**config.mk**
```make
export PLATFORM = asap7
export DESIGN_NAME = xilinx_pclk_rate_ctrl_flat
export DESIGN_NICKNAME = d
export VERILOG_FILES = /design/src/rtl/xilinx_pclk_rate_ctrl_if.sv /design/src/rtl/xilinx_pclk_rate_ctrl.sv /design/src/flat_wrapper.sv
export SDC_FILE = /design/constraint.sdc
export NUM_CORES = 1
export LEC_CHECK = 0
export ABC_AREA = 1
export BUFFER_PORTS_ARGS = -buffer_cell BUFx2_ASAP7_75t_R
export CAP_MARGIN = 20
export CORE_MARGIN = 1
export CORE_UTILIZATION = 29
export CORNER = TC
export DETAILED_ROUTE_END_ITERATION = 8
export PLACE_DENSITY_LB_ADDON = 0.2
export SLEW_MARGIN = 15
export SYNTH_ARGS = -nofsm -noshare
export SYNTH_HDL_FRONTEND = slang
export SYNTH_SLANG_ARGS = --single-unit
```
**constraint.sdc**
```tcl
# times in ps, capacitances in fF
create_clock -name clk_i -period 410 [get_ports clk_i]
set_input_delay 20.5 -clock clk_i [delete_from_list [all_inputs] [get_ports clk_i]]
set_output_delay 20.5 -clock clk_i [all_outputs]
set_load 1 [all_outputs]
```
**src/rtl/xilinx_pclk_rate_ctrl_if.sv**
```systemverilog
// Handshake/status bundle between the PIPE clock rate sequencer and its controller.
// The controller drives the request side (master); the sequencer owns the mux controls (slave).
interface xilinx_pclk_rate_ctrl_if #(
  parameter int PCIE_LANE = 2,
  parameter int NUM_RATES = 3
);
  logic                   mmcm_lock_i;
  logic [2*PCIE_LANE-1:0] rate_req_i;
  logic                   en_i;
  logic                   err_clr_i;
  logic [1:0]             pclk_sel_o;
  logic [NUM_RATES-1:0]   pclk_ce_o;
  logic [1:0]             cur_rate_o;
  logic                   rate_done_o;
  logic                   pclk_ready_o;
  logic                   busy_o;
  logic                   err_timeout_o;
  logic                   err_lock_lost_o;

  modport master (
    output mmcm_lock_i, rate_req_i, en_i, err_clr_i,
    input  pclk_sel_o, pclk_ce_o, cur_rate_o, rate_done_o, pclk_ready_o,
           busy_o, err_timeout_o, err_lock_lost_o
  );

  modport slave (
    input  mmcm_lock_i, rate_req_i, en_i, err_clr_i,
    output pclk_sel_o, pclk_ce_o, cur_rate_o, rate_done_o, pclk_ready_o,
           busy_o, err_timeout_o, err_lock_lost_o
  );
endinterface

```
**src/rtl/xilinx_pclk_rate_ctrl.sv**
```systemverilog
// Glitch-free PIPE clock rate sequencer: gate, select, ungate, acknowledge, on the control clock.
// Runs only while the filtered MMCM lock holds; reports lock-wait timeout and lock loss.
module xilinx_pclk_rate_ctrl #(
  parameter int PCIE_LANE    = 2,
  parameter int NUM_RATES    = 3,
  parameter int SYNC_STAGES  = 2,
  parameter int SWITCH_GAP   = 8,
  parameter int LOCK_FILTER  = 16,
  parameter int LOCK_TIMEOUT = 1023
) (
  input logic clk_i,
  input logic rst_i,
  xilinx_pclk_rate_ctrl_if.slave bus
);

  localparam int LF_W = $clog2(LOCK_FILTER + 1);
  localparam int TO_W = $clog2(LOCK_TIMEOUT + 1);
  localparam logic [LF_W-1:0] LF_MAX   = LF_W'(LOCK_FILTER);
  localparam logic [TO_W-1:0] TO_MAX   = TO_W'(LOCK_TIMEOUT);
  localparam logic [7:0]      GAP_LAST = 8'(SWITCH_GAP - 1);
  localparam logic [2:0]      NR       = 3'(NUM_RATES);

  typedef enum logic [2:0] {WAIT_LOCK, RUN, GATE, SWITCH, UNGATE, DONE} state_t;

  function automatic logic [NUM_RATES-1:0] onehot(input logic [1:0] r);
    logic [NUM_RATES-1:0] v;
    v = '0;
    for (int k = 0; k < NUM_RATES; k++)
      if (r == 2'(k)) v[k] = 1'b1;
    return v;
  endfunction

  logic [SYNC_STAGES-1:0] lock_sync;
  logic [2*PCIE_LANE-1:0] req_sync [SYNC_STAGES];
  logic [2*PCIE_LANE-1:0] req_s, req_prev;
  logic                   lock_s, lock_ok, lanes_eq, req_valid;
  logic [1:0]             req_rate;
  logic [LF_W-1:0]        filt_cnt;

  state_t               state, state_nxt;
  logic [7:0]           gap_cnt, gap_nxt;
  logic [TO_W-1:0]      to_cnt, to_nxt;
  logic [1:0]           tgt, tgt_nxt, cur_rate, rate_nxt;
  logic                 done_flag, done_flag_nxt, to_set, lost_set;
  logic [NUM_RATES-1:0] ce_q, ce_nxt;
  logic                 done_q, ready_q, busy_q, err_to_q, err_ll_q;

  // Synchroniser stage: every asynchronous input bit passes SYNC_STAGES flops
  always_ff @(posedge clk_i or posedge rst_i) begin
    if (rst_i) begin
      lock_sync <= '0;
      for (int s = 0; s < SYNC_STAGES; s++) req_sync[s] <= '0;
      req_prev  <= '0;
      filt_cnt  <= '0;
    end else begin
      lock_sync   <= {lock_sync[SYNC_STAGES-2:0], bus.mmcm_lock_i};
      req_sync[0] <= bus.rate_req_i;
      for (int s = 1; s < SYNC_STAGES; s++) req_sync[s] <= req_sync[s-1];
      req_prev <= req_s;
      if (!lock_s)                filt_cnt <= '0;
      else if (filt_cnt != LF_MAX) filt_cnt <= filt_cnt + LF_W'(1);
    end
  end

  assign lock_s   = lock_sync[SYNC_STAGES-1];
  assign req_s    = req_sync[SYNC_STAGES-1];
  assign lock_ok  = lock_s && (filt_cnt == LF_MAX);
  assign req_rate = req_s[1:0];

  // A request counts only when every lane agrees, it held for a cycle, and the code exists
  always_comb begin
    lanes_eq = 1'b1;
    for (int n = 1; n < PCIE_LANE; n++)
      if (req_s[2*n +: 2] != req_s[1:0]) lanes_eq = 1'b0;
  end

  assign req_valid = lanes_eq && (req_s == req_prev) && ({1'b0, req_rate} < NR);

  always_comb begin
    state_nxt     = state;
    gap_nxt       = gap_cnt;
    to_nxt        = to_cnt;
    tgt_nxt       = tgt;
    done_flag_nxt = done_flag;
    rate_nxt      = cur_rate;
    lost_set      = 1'b0;
    case (state)
      WAIT_LOCK: begin
        if (lock_ok) begin
          to_nxt        = '0;
          gap_nxt       = '0;
          done_flag_nxt = 1'b0;
          state_nxt     = UNGATE;
        end else if (to_cnt != TO_MAX) begin
          to_nxt = to_cnt + TO_W'(1);
        end
      end
      RUN: begin
        if (req_valid && (req_rate != cur_rate)) begin
          tgt_nxt       = req_rate;
          done_flag_nxt = 1'b1;
          gap_nxt       = '0;
          state_nxt     = GATE;
        end
      end
      GATE: begin
        // Commit on entry to SWITCH so the new select is visible in its first cycle
        if (gap_cnt == GAP_LAST) begin
          rate_nxt  = tgt;
          state_nxt = SWITCH;
        end else begin
          gap_nxt = gap_cnt + 8'd1;
        end
      end
      SWITCH: begin
        gap_nxt   = '0;
        state_nxt = UNGATE;
      end
      UNGATE: begin
        if (gap_cnt == GAP_LAST) state_nxt = done_flag ? DONE : RUN;
        else                     gap_nxt   = gap_cnt + 8'd1;
      end
      DONE: begin
        done_flag_nxt = 1'b0;
        state_nxt     = RUN;
      end
      default: state_nxt = WAIT_LOCK;
    endcase

    // Lock loss abandons any switch that has not yet committed its rate
    if ((state != WAIT_LOCK) && !lock_ok) begin
      state_nxt     = WAIT_LOCK;
      rate_nxt      = cur_rate;
      gap_nxt       = '0;
      done_flag_nxt = 1'b0;
      lost_set      = 1'b1;
    end

    to_set = (state == WAIT_LOCK) && !lock_ok && (to_nxt == TO_MAX);
    ce_nxt = '0;
    if ((state_nxt == RUN) || (state_nxt == UNGATE) || (state_nxt == DONE))
      ce_nxt = onehot(rate_nxt) & {NUM_RATES{bus.en_i}};
  end

  // Output stage: Moore outputs registered from the next state
  always_ff @(posedge clk_i or posedge rst_i) begin
    if (rst_i) begin
      state     <= WAIT_LOCK;
      gap_cnt   <= '0;
      to_cnt    <= '0;
      tgt       <= '0;
      done_flag <= 1'b0;
      cur_rate  <= '0;
      ce_q      <= '0;
      done_q    <= 1'b0;
      ready_q   <= 1'b0;
      busy_q    <= 1'b1;
      err_to_q  <= 1'b0;
      err_ll_q  <= 1'b0;
    end else begin
      state     <= state_nxt;
      gap_cnt   <= gap_nxt;
      to_cnt    <= to_nxt;
      tgt       <= tgt_nxt;
      done_flag <= done_flag_nxt;
      cur_rate  <= rate_nxt;
      ce_q      <= ce_nxt;
      done_q    <= (state_nxt == DONE);
      ready_q   <= (state_nxt == RUN);
      busy_q    <= (state_nxt != RUN);
      err_to_q  <= to_set   | (err_to_q & ~bus.err_clr_i);
      err_ll_q  <= lost_set | (err_ll_q & ~bus.err_clr_i);
    end
  end

  assign bus.pclk_sel_o      = cur_rate;
  assign bus.cur_rate_o      = cur_rate;
  assign bus.pclk_ce_o       = ce_q;
  assign bus.rate_done_o     = done_q;
  assign bus.pclk_ready_o    = ready_q;
  assign bus.busy_o          = busy_q;
  assign bus.err_timeout_o   = err_to_q;
  assign bus.err_lock_lost_o = err_ll_q;

endmodule
```
**src/flat_wrapper.sv**
```systemverilog
// flat-port wrapper written by rule: the top's interface ports become plain ports
module xilinx_pclk_rate_ctrl_flat 
#(
  parameter int PCIE_LANE    = 2,
  parameter int NUM_RATES    = 3,
  parameter int SYNC_STAGES  = 2,
  parameter int SWITCH_GAP   = 8,
  parameter int LOCK_FILTER  = 16,
  parameter int LOCK_TIMEOUT = 1023
)
  (clk_i, rst_i, bus_mmcm_lock_i, bus_rate_req_i, bus_en_i, bus_err_clr_i, bus_pclk_sel_o, bus_pclk_ce_o, bus_cur_rate_o, bus_rate_done_o, bus_pclk_ready_o, bus_busy_o, bus_err_timeout_o, bus_err_lock_lost_o);
  xilinx_pclk_rate_ctrl_if #(.PCIE_LANE(PCIE_LANE), .NUM_RATES(NUM_RATES)) bus_i ();
  input logic clk_i;
  input logic rst_i;
  input wire logic [$bits(bus_i.mmcm_lock_i)-1:0] bus_mmcm_lock_i;
  input wire logic [$bits(bus_i.rate_req_i)-1:0] bus_rate_req_i;
  input wire logic [$bits(bus_i.en_i)-1:0] bus_en_i;
  input wire logic [$bits(bus_i.err_clr_i)-1:0] bus_err_clr_i;
  output wire logic [$bits(bus_i.pclk_sel_o)-1:0] bus_pclk_sel_o;
  output wire logic [$bits(bus_i.pclk_ce_o)-1:0] bus_pclk_ce_o;
  output wire logic [$bits(bus_i.cur_rate_o)-1:0] bus_cur_rate_o;
  output wire logic [$bits(bus_i.rate_done_o)-1:0] bus_rate_done_o;
  output wire logic [$bits(bus_i.pclk_ready_o)-1:0] bus_pclk_ready_o;
  output wire logic [$bits(bus_i.busy_o)-1:0] bus_busy_o;
  output wire logic [$bits(bus_i.err_timeout_o)-1:0] bus_err_timeout_o;
  output wire logic [$bits(bus_i.err_lock_lost_o)-1:0] bus_err_lock_lost_o;
  assign bus_i.mmcm_lock_i = bus_mmcm_lock_i;
  assign bus_i.rate_req_i = bus_rate_req_i;
  assign bus_i.en_i = bus_en_i;
  assign bus_i.err_clr_i = bus_err_clr_i;
  assign bus_pclk_sel_o = bus_i.pclk_sel_o;
  assign bus_pclk_ce_o = bus_i.pclk_ce_o;
  assign bus_cur_rate_o = bus_i.cur_rate_o;
  assign bus_rate_done_o = bus_i.rate_done_o;
  assign bus_pclk_ready_o = bus_i.pclk_ready_o;
  assign bus_busy_o = bus_i.busy_o;
  assign bus_err_timeout_o = bus_i.err_timeout_o;
  assign bus_err_lock_lost_o = bus_i.err_lock_lost_o;
  xilinx_pclk_rate_ctrl #(.PCIE_LANE(PCIE_LANE), .NUM_RATES(NUM_RATES), .SYNC_STAGES(SYNC_STAGES), .SWITCH_GAP(SWITCH_GAP), .LOCK_FILTER(LOCK_FILTER), .LOCK_TIMEOUT(LOCK_TIMEOUT)) u_core (.clk_i(clk_i), .rst_i(rst_i), .bus(bus_i));
endmodule
```
* Yosys cells after proc, flatten, opt, wreduce, memory -nomap -nowiden
Cells that the tools add are included.
** Storage, ports and cells
- Output and inout bits :: 12
- Flip-flop bits (word level) :: 53
- Logic and storage cells :: 102
- Bits of input ports :: 9
** Cells by class
- Equality and inequality tests :: 23
- Reduce and logical (&&, ||, !) cells :: 19
- Magnitude comparators :: 1
- Bitwise gates (word level) :: 6
- Add/subtract/negate cells :: 3
- Mux-type cells :: 33
** Operators by type and width (count)
- 2-to-1 mux 8 bit :: 4
- case mux 8 bit (4 select lines) :: 1
- 2-to-1 mux 10 bit :: 3
- 2-to-1 mux 3 bit :: 7
- case mux 3 bit (6 select lines) :: 1
- == test 3 bit (second input constant) :: 4
- 2-to-1 mux 1 bit :: 11
- adder 10 x 1 -> 10 bit (second input constant) :: 1
- == test 10 bit (second input constant) :: 1
- 2-to-1 mux 5 bit :: 2
- inequality test 10 bit (second input constant) :: 1
- inequality test 3 x 1 -> 1 bit (second input constant) :: 3
- adder 8 x 1 -> 8 bit (second input constant) :: 1
- == test 8 x 3 -> 1 bit (second input constant) :: 1
- logical AND 1 bit :: 7
- == test 3 x 1 -> 1 bit (second input constant) :: 2
- == test 3 x 2 -> 1 bit (second input constant) :: 2
- 2-to-1 mux 2 bit :: 3
- adder 5 x 1 -> 5 bit (second input constant) :: 1
- == test 5 bit (second input constant) :: 1
- inequality test 5 bit (second input constant) :: 1
- nonzero test 5 bit :: 1
- == test 4 bit :: 1
- inequality test 2 bit :: 2
- 20 further kinds :: 23

* Logic depth before layout (Yosys ltp)
Gate-level depths: netlist of run 1.
- Depth in word-level cells :: 14
- Gate-level depth with buffers :: 11
- Depth with buffers taken out :: 11

* Worst setup path before layout of run 1
OpenSTA, ideal clock, no wires.
- Path type :: reg-to-reg
- Start :: register u_core.gap_cnt[0]
- End :: register u_core.gap_cnt[6]
- Setup time :: 23.0 ps
- Period minus slack after synthesis :: 299.5 ps
- Setup slack :: 110.5 ps
- Data required time :: 387.0 ps
- Arrival :: 276.5 ps
- Cell stages (with the launch flop) :: 12
- Path buffers :: 1
- Cells stage by stage :: DFFASRHQNx1 > NOR2x2 > NAND2x2 > INVx4 > NAND2x2 > NOR2x1 > AND2x2 > OA21x2 > NOR2x2 > BUFx12f > AOI21x1 > AOI21x1
** On the way
- Cells in the longest elaborated chain, start to end :: 4
- Elaborated cells on any way between the ends :: 7
- Those cells by class :: add/sub (1); eq/ne (2); mux (3); reduce/logical (1)
** RTL lines
- start, declared :: RTL line xilinx_pclk_rate_ctrl.sv:41 : logic [7:0] gap_cnt, gap_nxt;
- start signal, assigned :: RTL line xilinx_pclk_rate_ctrl.sv:162 : gap_cnt <= gap_nxt;
- adder 8 x 1 -> 8 bit :: RTL line xilinx_pclk_rate_ctrl.sv:112, xilinx_pclk_rate_ctrl.sv:121
- 2-to-1 mux 8 bit :: RTL line xilinx_pclk_rate_ctrl.sv:108, xilinx_pclk_rate_ctrl.sv:120
- case mux 8 bit (4 select lines) :: RTL line xilinx_pclk_rate_ctrl.sv:87 : case (state)
- 2-to-1 mux 8 bit :: RTL line xilinx_pclk_rate_ctrl.sv:131 : if ((state != WAIT_LOCK) && !lock_ok) begin
Several ways; a longest one is shown, not always the timed one. The select of a mux whose other input is x is not followed.
A chain may end at the register's enable or synchronous reset.

* Worst setup path in the final report of run 1
Ends and elaborated chain as after synthesis.

==> summary.txt, run 1 <==
Outcome
  – Status: complete, but fails checks
  – Failing checks: hold timing

Synth
  – Sequential fraction of the synthesis area: 0.4640
  – Top cells by area, synth: DFFASRHQNx1 46%, NOR2x1 8.5%, INVx1 5.4%, NAND2x1 5.1%, AOI21x1 4.0%
  – Post-synth top area cell: DFFASRHQNx1
  – Commonest register cell after synthesis: DFFASRHQNx1
  – Synth Area per Inst: 0.1420 um2
  – Yosys reg bits: 53
  – Post-synthesis async set-or-reset flop share: 1.000
  – Cell area after synthesis: 43.30 um2
  – Synth unique cells: 32
  – Ys Warns: 1
  – Syn Inst Count: 305
  – Yosys top cell area share: 0.4640
  – Commonest cells post-synth: 53 x DFFASRHQNx1, 53 x INVx1, 42 x NOR2x1

Clock tree
  – Clock Latency Late Sink: 62 ps
  – CTS tree: built
  – Clk slew on worst S/H paths: 33 ps
  – Post-CTS Setup Repair Bufs: 0
  – # H-tree levels: 2
  – Num Clock Sinks: 53
  – Root buffer cell: BUFx4
  – Post_cts resized: 0
  – Clk buf depth: 2
  – Num CTS Buffers: 5

Placement
  – DP Area: 49.06 um2
  – Routability congestion estimate: 0.5123
  – Post-DP HPWL: 511.9 um
  – I/O Buffers: 20

Worst setup path
  – Crit Path Class: reg -> reg
  – Crit-path slowest cell: DFFASRHQNx1
  – Worst setup EP type: flop
  – Critical Path AT: 355 ps
  – CP Cell Sequence: NOR2x2 > NAND2x2 > INVx4 > NAND2x2 > NOR2x1 > AND2x2 > OA21x2 > NOR2x2 > AOI21x1 > AOI21x1
  – Crit path largest cell delay: 81 ps
  – Worst-path maximum fanout: 16
  – Crit path required time: 453 ps
  – Critical path startpoint category: flop

Final layout
  – Share of cells above drive strength 1: 0.2725
  – Layout area overhead: 19.02%
  – Post-layout instance area: 51.54 um2
  – Ant. Diodes: 0
  – Fill cells: 726
  – Layout Nets: 408

Drt
  – Final wirelength: 667 um
  – Wl on M2: 286 um
  – Starting DRT DRC Count: 25
  – M4 wire length: 35 um
  – DR WL/cell: 1.367 um
  – Final ANT Viol Nets: 0
  – DRC violations left: 0
  – Vias: 2,628
  – M3 wire length: 323 um
  – TritonRoute pass-1 iters: 3
  – DR vias/cell: 5.385

STA
  – Fin. Hold Viols: 1
  – Slew headroom: 0.5733
  – Tcrit/Tclk final: 0.7611
  – Period minus WS final: 312.1 ps
  – Fmax: 3204 MHz
  – Slew of the pin with the lowest slew margin: 136.6 ps
  – Setup TNS: 0 ps
  – Setup Skew: 4.609 ps
  – Final setup vio count: 0
  – Hold_ws: -0.1107 ps
  – Final Max Slew Viols: 0
  – Unrepaired setup endpoints after global routing: no

Die
  – Row cnt: 44
  – Die Width: 14.22 um
  – Die Area: 202.2 um2
  – IO Count: 21
  – Initial Utilization: 0.3000
  – Core Region: 144.3 um2
  – Die Height: 14.22 um

Global routing
  – Vias in the first global route: 2,620
  – Grt ovf: 0
  – Largest net degree at the start of global routing: 30
  – First-pass GRT wire length: 1.159 mm
  – GRT Overall Usage: 0.04544

Power and ir drop
  – Leak Pwr: 37.02 nW
  – Pwr Density: 4756 mW/mm2
  – Peak supply drop: 1.632 mV

Hold path
  – HP Class: in -> async

Job
  – Max-Cap Viols: 0
[kinds of logic after synthesis]
logic type | Yosys count | share of synthesized area
AO/OA/AOI/OAI | 54 | 0.1327
XOR/XNOR | 9 | 0.03333
buffers and inverters | 70 | 0.08552
flip-flops | 53 | 0.4640
other | 1 | 0.001010
AND/OR/NAND/NOR | 118 | 0.2835
[critical path: cells and delay by family (launching register included)]
kind,cells,cell delay [ps]
flip-flops,1,81
AO/OA/AOI/OAI,3,61
AND/OR/NAND/NOR,6,137
buffers and inverters,1,11
[what timing repair did]
| item | CTS | global route |
|---|---|---|
| hold buffers | 19 | 1 |
| endpoints found under the setup margin | 0 | 0 |
| hold endpoints to repair | 37 | 1 |
[final timing paths]
| path | start | end | slack [ps] | cells past startpoint |
|---|---|---|---|---|
| hold reg to reg | u_core.req_sync[6] | u_core.req_s[2] | 45 | 1 |
| hold / removal | rst_i | u_core.gap_cnt[5] | -0.1 | 3 |
| max in group asynchronous | rst_i | u_core.to_cnt[6] | 303 | 4 |
| min in group clk_i | bus_rate_req_i[2] | u_core.req_sync[6] | 4 | 4 |
| setup / recovery | u_core.gap_cnt[0] | u_core.gap_cnt[6] | 98 | 10 |
| setup reg to reg | u_core.gap_cnt[0] | u_core.gap_cnt[6] | 98 | 10 |
[layer usage]
metal,vias up,global-route usage,share of wire
M6,0,0,0
M7,-,0,0
M5,0,0.01757,0.031
M3,65,0.08979,0.48
M1,1066,-,-
M4,17,0.01704,0.052
M2,1480,0.09794,0.43
[power breakdown]
group	internal (mW)	switching (mW)
clock network	0.0270	0.0549
logic	0.0168	0.0265
registers	0.110	0.0101
[cell type report]
type	count	area, um2	area share
clock buffers	5	0.5103	0.009901
well taps	88	2.566	0.04979
multi-input cells	181	19.46	0.3777
repair buffers	41	3.003	0.05827
tie cells	53	2.318	0.04498
clock inverters	3	0.5103	0.009901
inverters	64	3.076	0.05969
flip-flops and latches	53	20.09	0.3898
[through the flow]
| stage | total power, mW | worst slack, ps | cells | hold slack [ps] | util |
|---|---|---|---|---|---|
| 2_1_floorplan | 0.1587 | 110.5 | 357 | 10.12 | - |
| 3_3_place_gp | 0.1643 | 101.6 | 460 | 25.91 | 0.3399 |
| 3_5_place_dp | 0.1643 | 95.91 | 460 | 25.98 | 0.3399 |
| 4_1_cts | 0.2495 | 96.63 | 487 | 0.7242 | 0.3566 |
| 5_1_grt | 0.2571 | 82.70 | 488 | 0.3423 | 0.3571 |
| 6_report | 0.2451 | 97.94 | 488 | -0.1107 | 0.3571 |
[registers in the layout (all words and copies together) (netlist names), 3 cells and up]
name,cells
u_core.gap_cnt,8
u_core.to_cnt,10
u_core.req_prev,4
u_core.req_sync,4
u_core.bus.pclk_ce_o,3
u_core.state,3
u_core.req_s,4
u_core.filt_cnt,5
[cells in the final DEF, fill, tap and decap left out, types with 8 or more instances in the layout]
master       synthesis  routed
NOR2x1              42      42
NOR3x1               8       8
DFFASRHQNx1         53      53
AND2x2              12      12
INVx1               53      52
AO21x1              16      16
OAI21x1              9       9
BUFx2                4      40
NAND2x1             25      25
AOI21x1             15      15
OA21x2               8       8
TIEHIx1              1      53
INVx2                7       8
Note: power is estimated with default switching activity, not from simulation.
==> run 2, diff against run 1 <==
Clock period 410 ps to 270 ps, I/O delays scaled along.
==> run 2 against run 1 <==
Compared with the run above: the flow finishes with violations (setup timing); sequential power increased by 47%; core utilization is 5.7 points higher; non-clock buffer count grew 90; sequential share of layout area down 5.4 points; setup slack worse by 110 ps; first-iteration DRC count is 52% higher; global-route usage increased by 0.58 points; die area unchanged; cell count rose by 18%; clock skew shrank 0.60 ps; worst hold slack better by 3.9 ps; largest power group unchanged.
==> summary.txt, run 2 (same netlist as run 1, synthesis figures left out) <==
Outcome
  – Status: complete, but fails checks (unchanged)
  – Failing checks: setup timing (was hold timing)

Worst setup path
  – Crit Path Class: reg -> reg (unchanged)
  – Worst setup EP type: flop (unchanged)
  – Crit path required time: 313 ps (was 453 ps)
  – Critical path startpoint category: flop (unchanged)
  – Critical Path AT: 329 ps (was 355 ps)
  – Worst-path maximum fanout: 6 (was 16)

Clock tree
  – Num Clock Sinks: 53 (unchanged)
  – Num CTS Buffers: 5 (unchanged)
  – CTS tree: built (unchanged)
  – # H-tree levels: 2 (unchanged)
  – Root buffer cell: BUFx4 (unchanged)
  – Clk buf depth: 2 (unchanged)
  – Clk slew on worst S/H paths: 30 ps (was 33 ps)
  – Clock Latency Late Sink: 61 ps (was 62 ps)

Final layout
  – Fill cells: 771 (was 726)
  – Layout Nets: 498 (was 408)
  – Ant. Diodes: 0 (unchanged)
  – Max reg flops: 10 (unchanged)
  – Register area: 20.09 um2 (unchanged)
  – Largest regs: u_core.to_cnt x10, u_core.gap_cnt x8, u_core.filt_cnt x5 (unchanged)
  – Layout area overhead: 38.15% (was 19.02%)
  – Most common cell after layout, fill and taps aside: BUFx3
  – Most frequent cells in the layout: 79 x BUFx3, 53 x DFFASRHQNx1, 53 x TIEHIx1, 49 x INVx1, 46 x BUFx2 (was 53 x DFFASRHQNx1, 53 x TIEHIx1, 52 x INVx1, 42 x NOR2x1, 40 x BUFx2)
  – Most flops, register: u_core.to_cnt (unchanged)
  – Share of cells above drive strength 1: 0.4204 (was 0.2725)
  – Area of the multi-input gates: 19.71 um2 (was 19.46 um2)

Power and ir drop
  – Clock power share: 0.316 (was 0.334)
  – Internal: 0.2685 mW (was 0.1536 mW)
  – Reg power frac: 0.431 (was 0.489)
  – Final Power: 0.4078 mW (was 0.2451 mW)
  – Peak supply drop: 2.781 mV (was 1.632 mV)
  – Combinational share of power: 0.253 (was 0.177)
  – Leak Pwr: 55.17 nW (was 37.02 nW)
  – Sw Share: 0.3414 (was 0.3732)
  – NetSw: 0.1392 mW (was 0.09149 mW)
  – Pwr Density: 6817 mW/mm2 (was 4756 mW/mm2)

STA
  – Slew of the pin with the lowest slew margin: 56.29 ps (was 136.6 ps)
  – Final setup vio count: 17 (was 0)
  – Final setup margin: -15.55 ps (was 97.94 ps)
  – Period minus WS final: 285.6 ps (was 312.1 ps)
  – Unrepaired setup endpoints after global routing: yes (was no)
  – Fmax: 3502 MHz (was 3204 MHz)
  – Fin. Hold Viols: 0 (was 1)
  – Setup Skew: 4.007 ps (was 4.609 ps)
  – Tcrit/Tclk final: 1.058 (was 0.7611)
  – Final Max Slew Viols: 0 (unchanged)
  – Slew headroom: 0.8241 (was 0.5733)
  – Setup TNS: -142.5 ps (was 0 ps)

Global routing
  – Grt ovf: 0 (unchanged)
  – Largest net degree at the start of global routing: 18 (was 30)
  – First-pass GRT wire length: 1.292 mm (was 1.159 mm)
  – Vias in the first global route: 2,885 (was 2,620)
  – GRT Overall Usage: 0.05121 (was 0.04544)

Drt
  – Final ANT Viol Nets: 0 (unchanged)
  – DR vias/cell: 5.130 (was 5.385)
  – DRC violations left: 0 (unchanged)
  – Starting DRT DRC Count: 38 (was 25)
  – Final wirelength: 763 um (was 667 um)
  – DR WL/cell: 1.320 um (was 1.367 um)
  – Vias: 2,965 (was 2,628)
  – TritonRoute pass-1 iters: 2 (was 3)

Die
  – Initial Utilization: 0.3000 (unchanged)
  – Die Area: 202.2 um2 (unchanged)
  – Die Width: 14.22 um (unchanged)
  – Row cnt: 44 (unchanged)
  – IO Count: 21 (unchanged)
  – Core Region: 144.3 um2 (unchanged)
  – Die Height: 14.22 um (unchanged)

Placement
  – I/O Buffers: 20 (unchanged)
  – Post-DP HPWL: 590.1 um (was 511.9 um)
  – Dpl ws: -18.69 ps (was 95.91 ps)
  – Routability congestion estimate: 0.5214 (was 0.5123)

Hold path
  – HP Class: in -> reg (was in -> async)

Job
  – Max-Cap Viols: 0 (unchanged)
## run 2: cell types whose count changed in the layout (fill, tap and decap cells not counted), sizes merged
cell,before,now
CKINVDC,1,0
BUF,46,137
## run 2: critical path: stages, from the launching register on
cell,delay [ps]
DFFASRHQNx1,66
INVx1,19
AND3x4,31
NAND2x2,20
BUFx6f,25
OR4x1,43
NOR2x1,14
AO21x2,26
NAND2x1,13
NOR2x1,11
## run 2: power groups by stage
stage | Combinational (mW) | Clock (mW) | Sequential (mW)
floorplan | 0.0547 | 0 | 0.186
global route | 0.110 | 0.140 | 0.177
CTS | 0.102 | 0.133 | 0.176
global placement | 0.0939 | 0 | 0.181
finish | 0.103 | 0.129 | 0.176
detailed placement | 0.0942 | 0 | 0.181
## run 2: final timing paths
| path | from | end | slack [ps] | cells past startpoint |
|---|---|---|---|---|
| max | u_core.filt_cnt[4] | u_core.bus.pclk_ce_o[1] | -16 | 9 |
| min reg2reg | u_core.req_sync[5] | u_core.req_s[1] | 45 | 1 |
| min | bus_err_clr_i | u_core.bus.err_timeout_o | 4 | 6 |
| max in group asynchronous | rst_i | u_core.bus.busy_o | 212 | 5 |
| max reg2reg | u_core.filt_cnt[4] | u_core.bus.pclk_ce_o[1] | -16 | 9 |
| min in group asynchronous | rst_i | u_core.bus.pclk_ready_o | 11 | 5 |
## run 2: metal layers
| metal | track usage | part of all wire | up-vias | routed length [um] |
|---|---|---|---|---|
| M4 | 0.01423 | 0.048 | 17 | 37 |
| M6 | 0 | 0 | 0 | 0 |
| M1 | - | - | 1246 | - |
| M5 | 0.01945 | 0.028 | 0 | 21 |
| M7 | 0 | 0 | - | 0 |
| M3 | 0.1003 | 0.49 | 67 | 373 |
| M2 | 0.1165 | 0.43 | 1635 | 331 |
## run 2: what timing repair did
item | 4_1_cts | 5_1_grt
gates resized for setup | 7 | 6
setup buffers | 6 | 11
cloned | 1 | 0
pin swaps | 13 | 14
hold endpoints to repair | 31 | 0
endpoints found under the setup margin | 16 | 19
hold buffers | 26 | 0
## run 2: layout make-up
| type | count | area share |
|---|---|---|
| flip-flops and latches | 53 | 0.3359 |
| well taps | 88 | 0.04290 |
| tie cells | 53 | 0.03875 |
| clock inverters | 2 | 0.002437 |
| repair buffers | 131 | 0.1862 |
| inverters | 64 | 0.05240 |
| clock buffers | 6 | 0.01194 |
| multi-input cells | 181 | 0.3295 |
## run 2: per-stage QoR
step	util	cell area, um2	instances	hold WS (ps)
6_report	0.4144	59.82	578	3.761
3_3_place_gp	0.3803	54.89	526	18.87
2_1_floorplan	-	45.58	357	3.124
4_1_cts	0.4056	58.54	567	2.944
3_5_place_dp	0.3803	54.89	526	19.02
5_1_grt	0.4144	59.82	578	5.014
==> run 3, diff against run 2 <==
Settings changed: BUFFER_PORTS_ARGS -buffer_cell BUFx2_ASAP7_75t_R to -buffer_cell BUFx4_ASAP7_75t_R, CORE_ASPECT_RATIO from default to 1.1.
==> run 3 against run 2 <==
Compared with the run above: register-to-register slack better by 3 ps; the run still ends with setup timing unresolved; maximum frequency increased by 1.2%; setup slack improved by 3.5 ps.
==> summary.txt, run 3 (same netlist as run 1, synthesis figures left out) <==
Power and ir drop
  – Peak supply drop: 2.140 mV (was 2.781 mV)
  – Leak Pwr: 53.98 nW (was 55.17 nW)
  – Pwr Density: 6733 mW/mm2 (was 6817 mW/mm2)

Worst setup path
  – R2R Path Start: u_core.lock_sync[1] (was u_core.filt_cnt[4])
  – Critical path startpoint category: flop (unchanged)
  – Crit Path Class: reg -> reg (unchanged)
  – R2R Path End: u_core.gap_cnt[0] (was u_core.bus.pclk_ce_o[1])
  – Crit path required time: 328 ps (was 313 ps)
  – Reg2reg path depth: 10 (was 9)
  – Critical Path AT: 340 ps (was 329 ps)
  – Worst-path maximum fanout: 8 (was 6)
  – FF-to-FF setup slack: -12 ps (was -16 ps)
  – Worst setup EP type: flop (unchanged)

Die
  – Core Region: 147.3 um2 (was 144.3 um2)
  – Die Height: 14.82 um (was 14.22 um)
  – IO Count: 21 (unchanged)
  – Die Area: 202.2 um2 (about the same)
  – Row cnt: 47 (was 44)
  – Die Width: 13.65 um (was 14.22 um)
  – Initial Utilization: 0.2939 (was 0.3000)

Drt
  – Starting DRT DRC Count: 41 (was 38)
  – DRC violations left: 0 (unchanged)
  – DR WL/cell: 1.264 um (was 1.320 um)
  – Final ANT Viol Nets: 0 (unchanged)
  – Final wirelength: 718 um (was 763 um)
  – Vias: 2,858 (was 2,965)
  – DR vias/cell: 5.032 (was 5.130)
  – TritonRoute pass-1 iters: 3 (was 2)

Final layout
  – Max reg flops: 10 (unchanged)
  – Largest regs: u_core.to_cnt x10, u_core.gap_cnt x8, u_core.filt_cnt x5 (unchanged)
  – Post-layout instance area: 59.56 um2 (was 59.82 um2)
  – Share of cells above drive strength 1: 0.4051 (was 0.4204)
  – Layout area overhead: 37.54% (was 38.15%)
  – Most common cell after layout, fill and taps aside: BUFx3 (unchanged)
  – Ant. Diodes: 0 (unchanged)
  – Most frequent cells in the layout: 68 x BUFx3, 53 x DFFASRHQNx1, 53 x TIEHIx1, 48 x INVx1, 40 x NOR2x1 (was 79 x BUFx3, 53 x DFFASRHQNx1, 53 x TIEHIx1, 49 x INVx1, 46 x BUFx2)
  – Post-layout util: 0.4043 (was 0.4144)
  – Most flops, register: u_core.to_cnt (unchanged)
  – Layout Nets: 482 (was 498)

Global routing
  – Vias in the first global route: 2,872 (was 2,885)
  – GRT Overall Usage: 0.04979 (was 0.05121)
  – Largest net degree at the start of global routing: 26 (was 18)
  – Grt ovf: 0 (unchanged)
  – First-pass GRT wire length: 1.271 mm (was 1.292 mm)

Clock tree
  – Num Clock Sinks: 53 (unchanged)
  – Clk slew on worst S/H paths: 33 ps (was 30 ps)
  – Clock Latency Late Sink: 62 ps (was 61 ps)
  – # H-tree levels: 2 (unchanged)
  – Num CTS Buffers: 5 (unchanged)
  – CTS tree: built (unchanged)
  – Root buffer cell: BUFx4 (unchanged)
  – Clk buf depth: 2 (unchanged)

Placement
  – Routability congestion estimate: 0.5176 (was 0.5214)
  – I/O Buffers: 20 (unchanged)
  – Post-DP HPWL: 575.1 um (was 590.1 um)
  – DP Area: 55.33 um2 (was 54.89 um2)

STA
  – Fmax: 3545 MHz (was 3502 MHz)
  – Final setup margin: -12.05 ps (was -15.55 ps)
  – Period minus WS final: 282.1 ps (was 285.6 ps)
  – Final setup vio count: 12 (was 17)
  – Hold_ws: 4.216 ps (was 3.761 ps)
  – Unrepaired setup endpoints after global routing: yes (unchanged)
  – Setup Skew: 4.769 ps (was 4.007 ps)
  – Final Max Slew Viols: 0 (unchanged)
  – Tcrit/Tclk final: 1.045 (was 1.058)
  – Fin. Hold Viols: 0 (unchanged)
  – Slew of the pin with the lowest slew margin: 123.5 ps (was 56.29 ps)
  – Slew headroom: 0.6141 (was 0.8241)

Outcome
  – Status: complete, but fails checks (unchanged)
  – Failing checks: setup timing (unchanged)

Hold path
  – HP Class: in -> reg (unchanged)
  – Hold_sp: bus_rate_req_i[0] (was bus_err_clr_i)
  – Hold Path End: u_core.req_sync[4] (was u_core.bus.err_timeout_o)
  – Hold Path Depth: 4 (was 6)

Job
  – Max-Cap Viols: 0 (unchanged)
run 3: worst max path at each step:
stage / startpoint / to / slack, ps / cells past startpoint
detailed placement: u_core.gap_cnt[7] / u_core.bus.pclk_ce_o[2] / -15 / 9
global placement: u_core.state[0] / u_core.bus.pclk_ce_o[2] / -13 / 9
global route: u_core.lock_sync[1] / u_core.gap_cnt[0] / -22 / 10
floorplan: u_core.gap_cnt[0] / u_core.gap_cnt[6] / -27 / 11
finish: u_core.lock_sync[1] / u_core.gap_cnt[0] / -12 / 10
CTS: u_core.lock_sync[1] / u_core.gap_cnt[0] / -13 / 10
run 3: per-layer routing:
metal | wire [um] | part of all wire | track usage
M6 | 0 | 0 | 0
M2 | 296 | 0.41 | 0.1081
M7 | 0 | 0 | 0
M4 | 28 | 0.039 | 0.01466
M5 | 25 | 0.035 | 0.02200
M3 | 367 | 0.51 | 0.09884
run 3: per-stage QoR:
stage               worst slack, ps  power (mW)  std cells  setup TNS (ps)
finish                       -12.05      0.4010        568          -106.7
global placement             -12.56      0.2687        527          -77.14
detailed placement           -14.78      0.2689        527          -113.4
CTS                          -12.96      0.4056        564          -119.8
global route                 -22.38      0.4187        568          -277.0
floorplan                    -27.16      0.2409        357          -194.8
run 3: worst max-delay path: stages (launching register included):
cell and delay, ps:
DFFASRHQNx1 73, INVx3 13, AND3x4 30, NAND2x2 19, NAND2x2 21, INVx4 9, AO21x2 30, NOR2x2 20
BUFx6f 24, NOR2x1 10, AO21x2 25
run 3: cell type report:
cell class / instances / area [um2]
Inverter: 64 / 3.149
Clock inverter: 3 / 0.5249
Tap cell: 94 / 2.741
Sequential cell: 53 / 20.09
Fill cell: 762 / 87.77
Timing Repair Buffer: 115 / 10.25
Multi-Input combinational cell: 181 / 19.97
Tie cell: 53 / 2.318
Clock buffer: 5 / 0.5103
run 3: repair_timing:
item / in CTS / in global routing
endpoints found under the hold margin: 32 / 3
setup buffers: 9 / 2
cloned: 0 / 0
pin swaps: 17 / 4
setup endpoints to repair: 16 / 20
gates resized for setup: 12 / 2
hold buffers: 20 / 3
run 3: where the power goes:
group	leakage (nW)	internal, mW	total (mW)	switching [mW]
sequential	8.34	0.167	0.176	0.00945
combinational	44.7	0.0456	0.0992	0.0536
clock	0.978	0.0414	0.126	0.0842
total	54.0	0.254	0.401	0.147
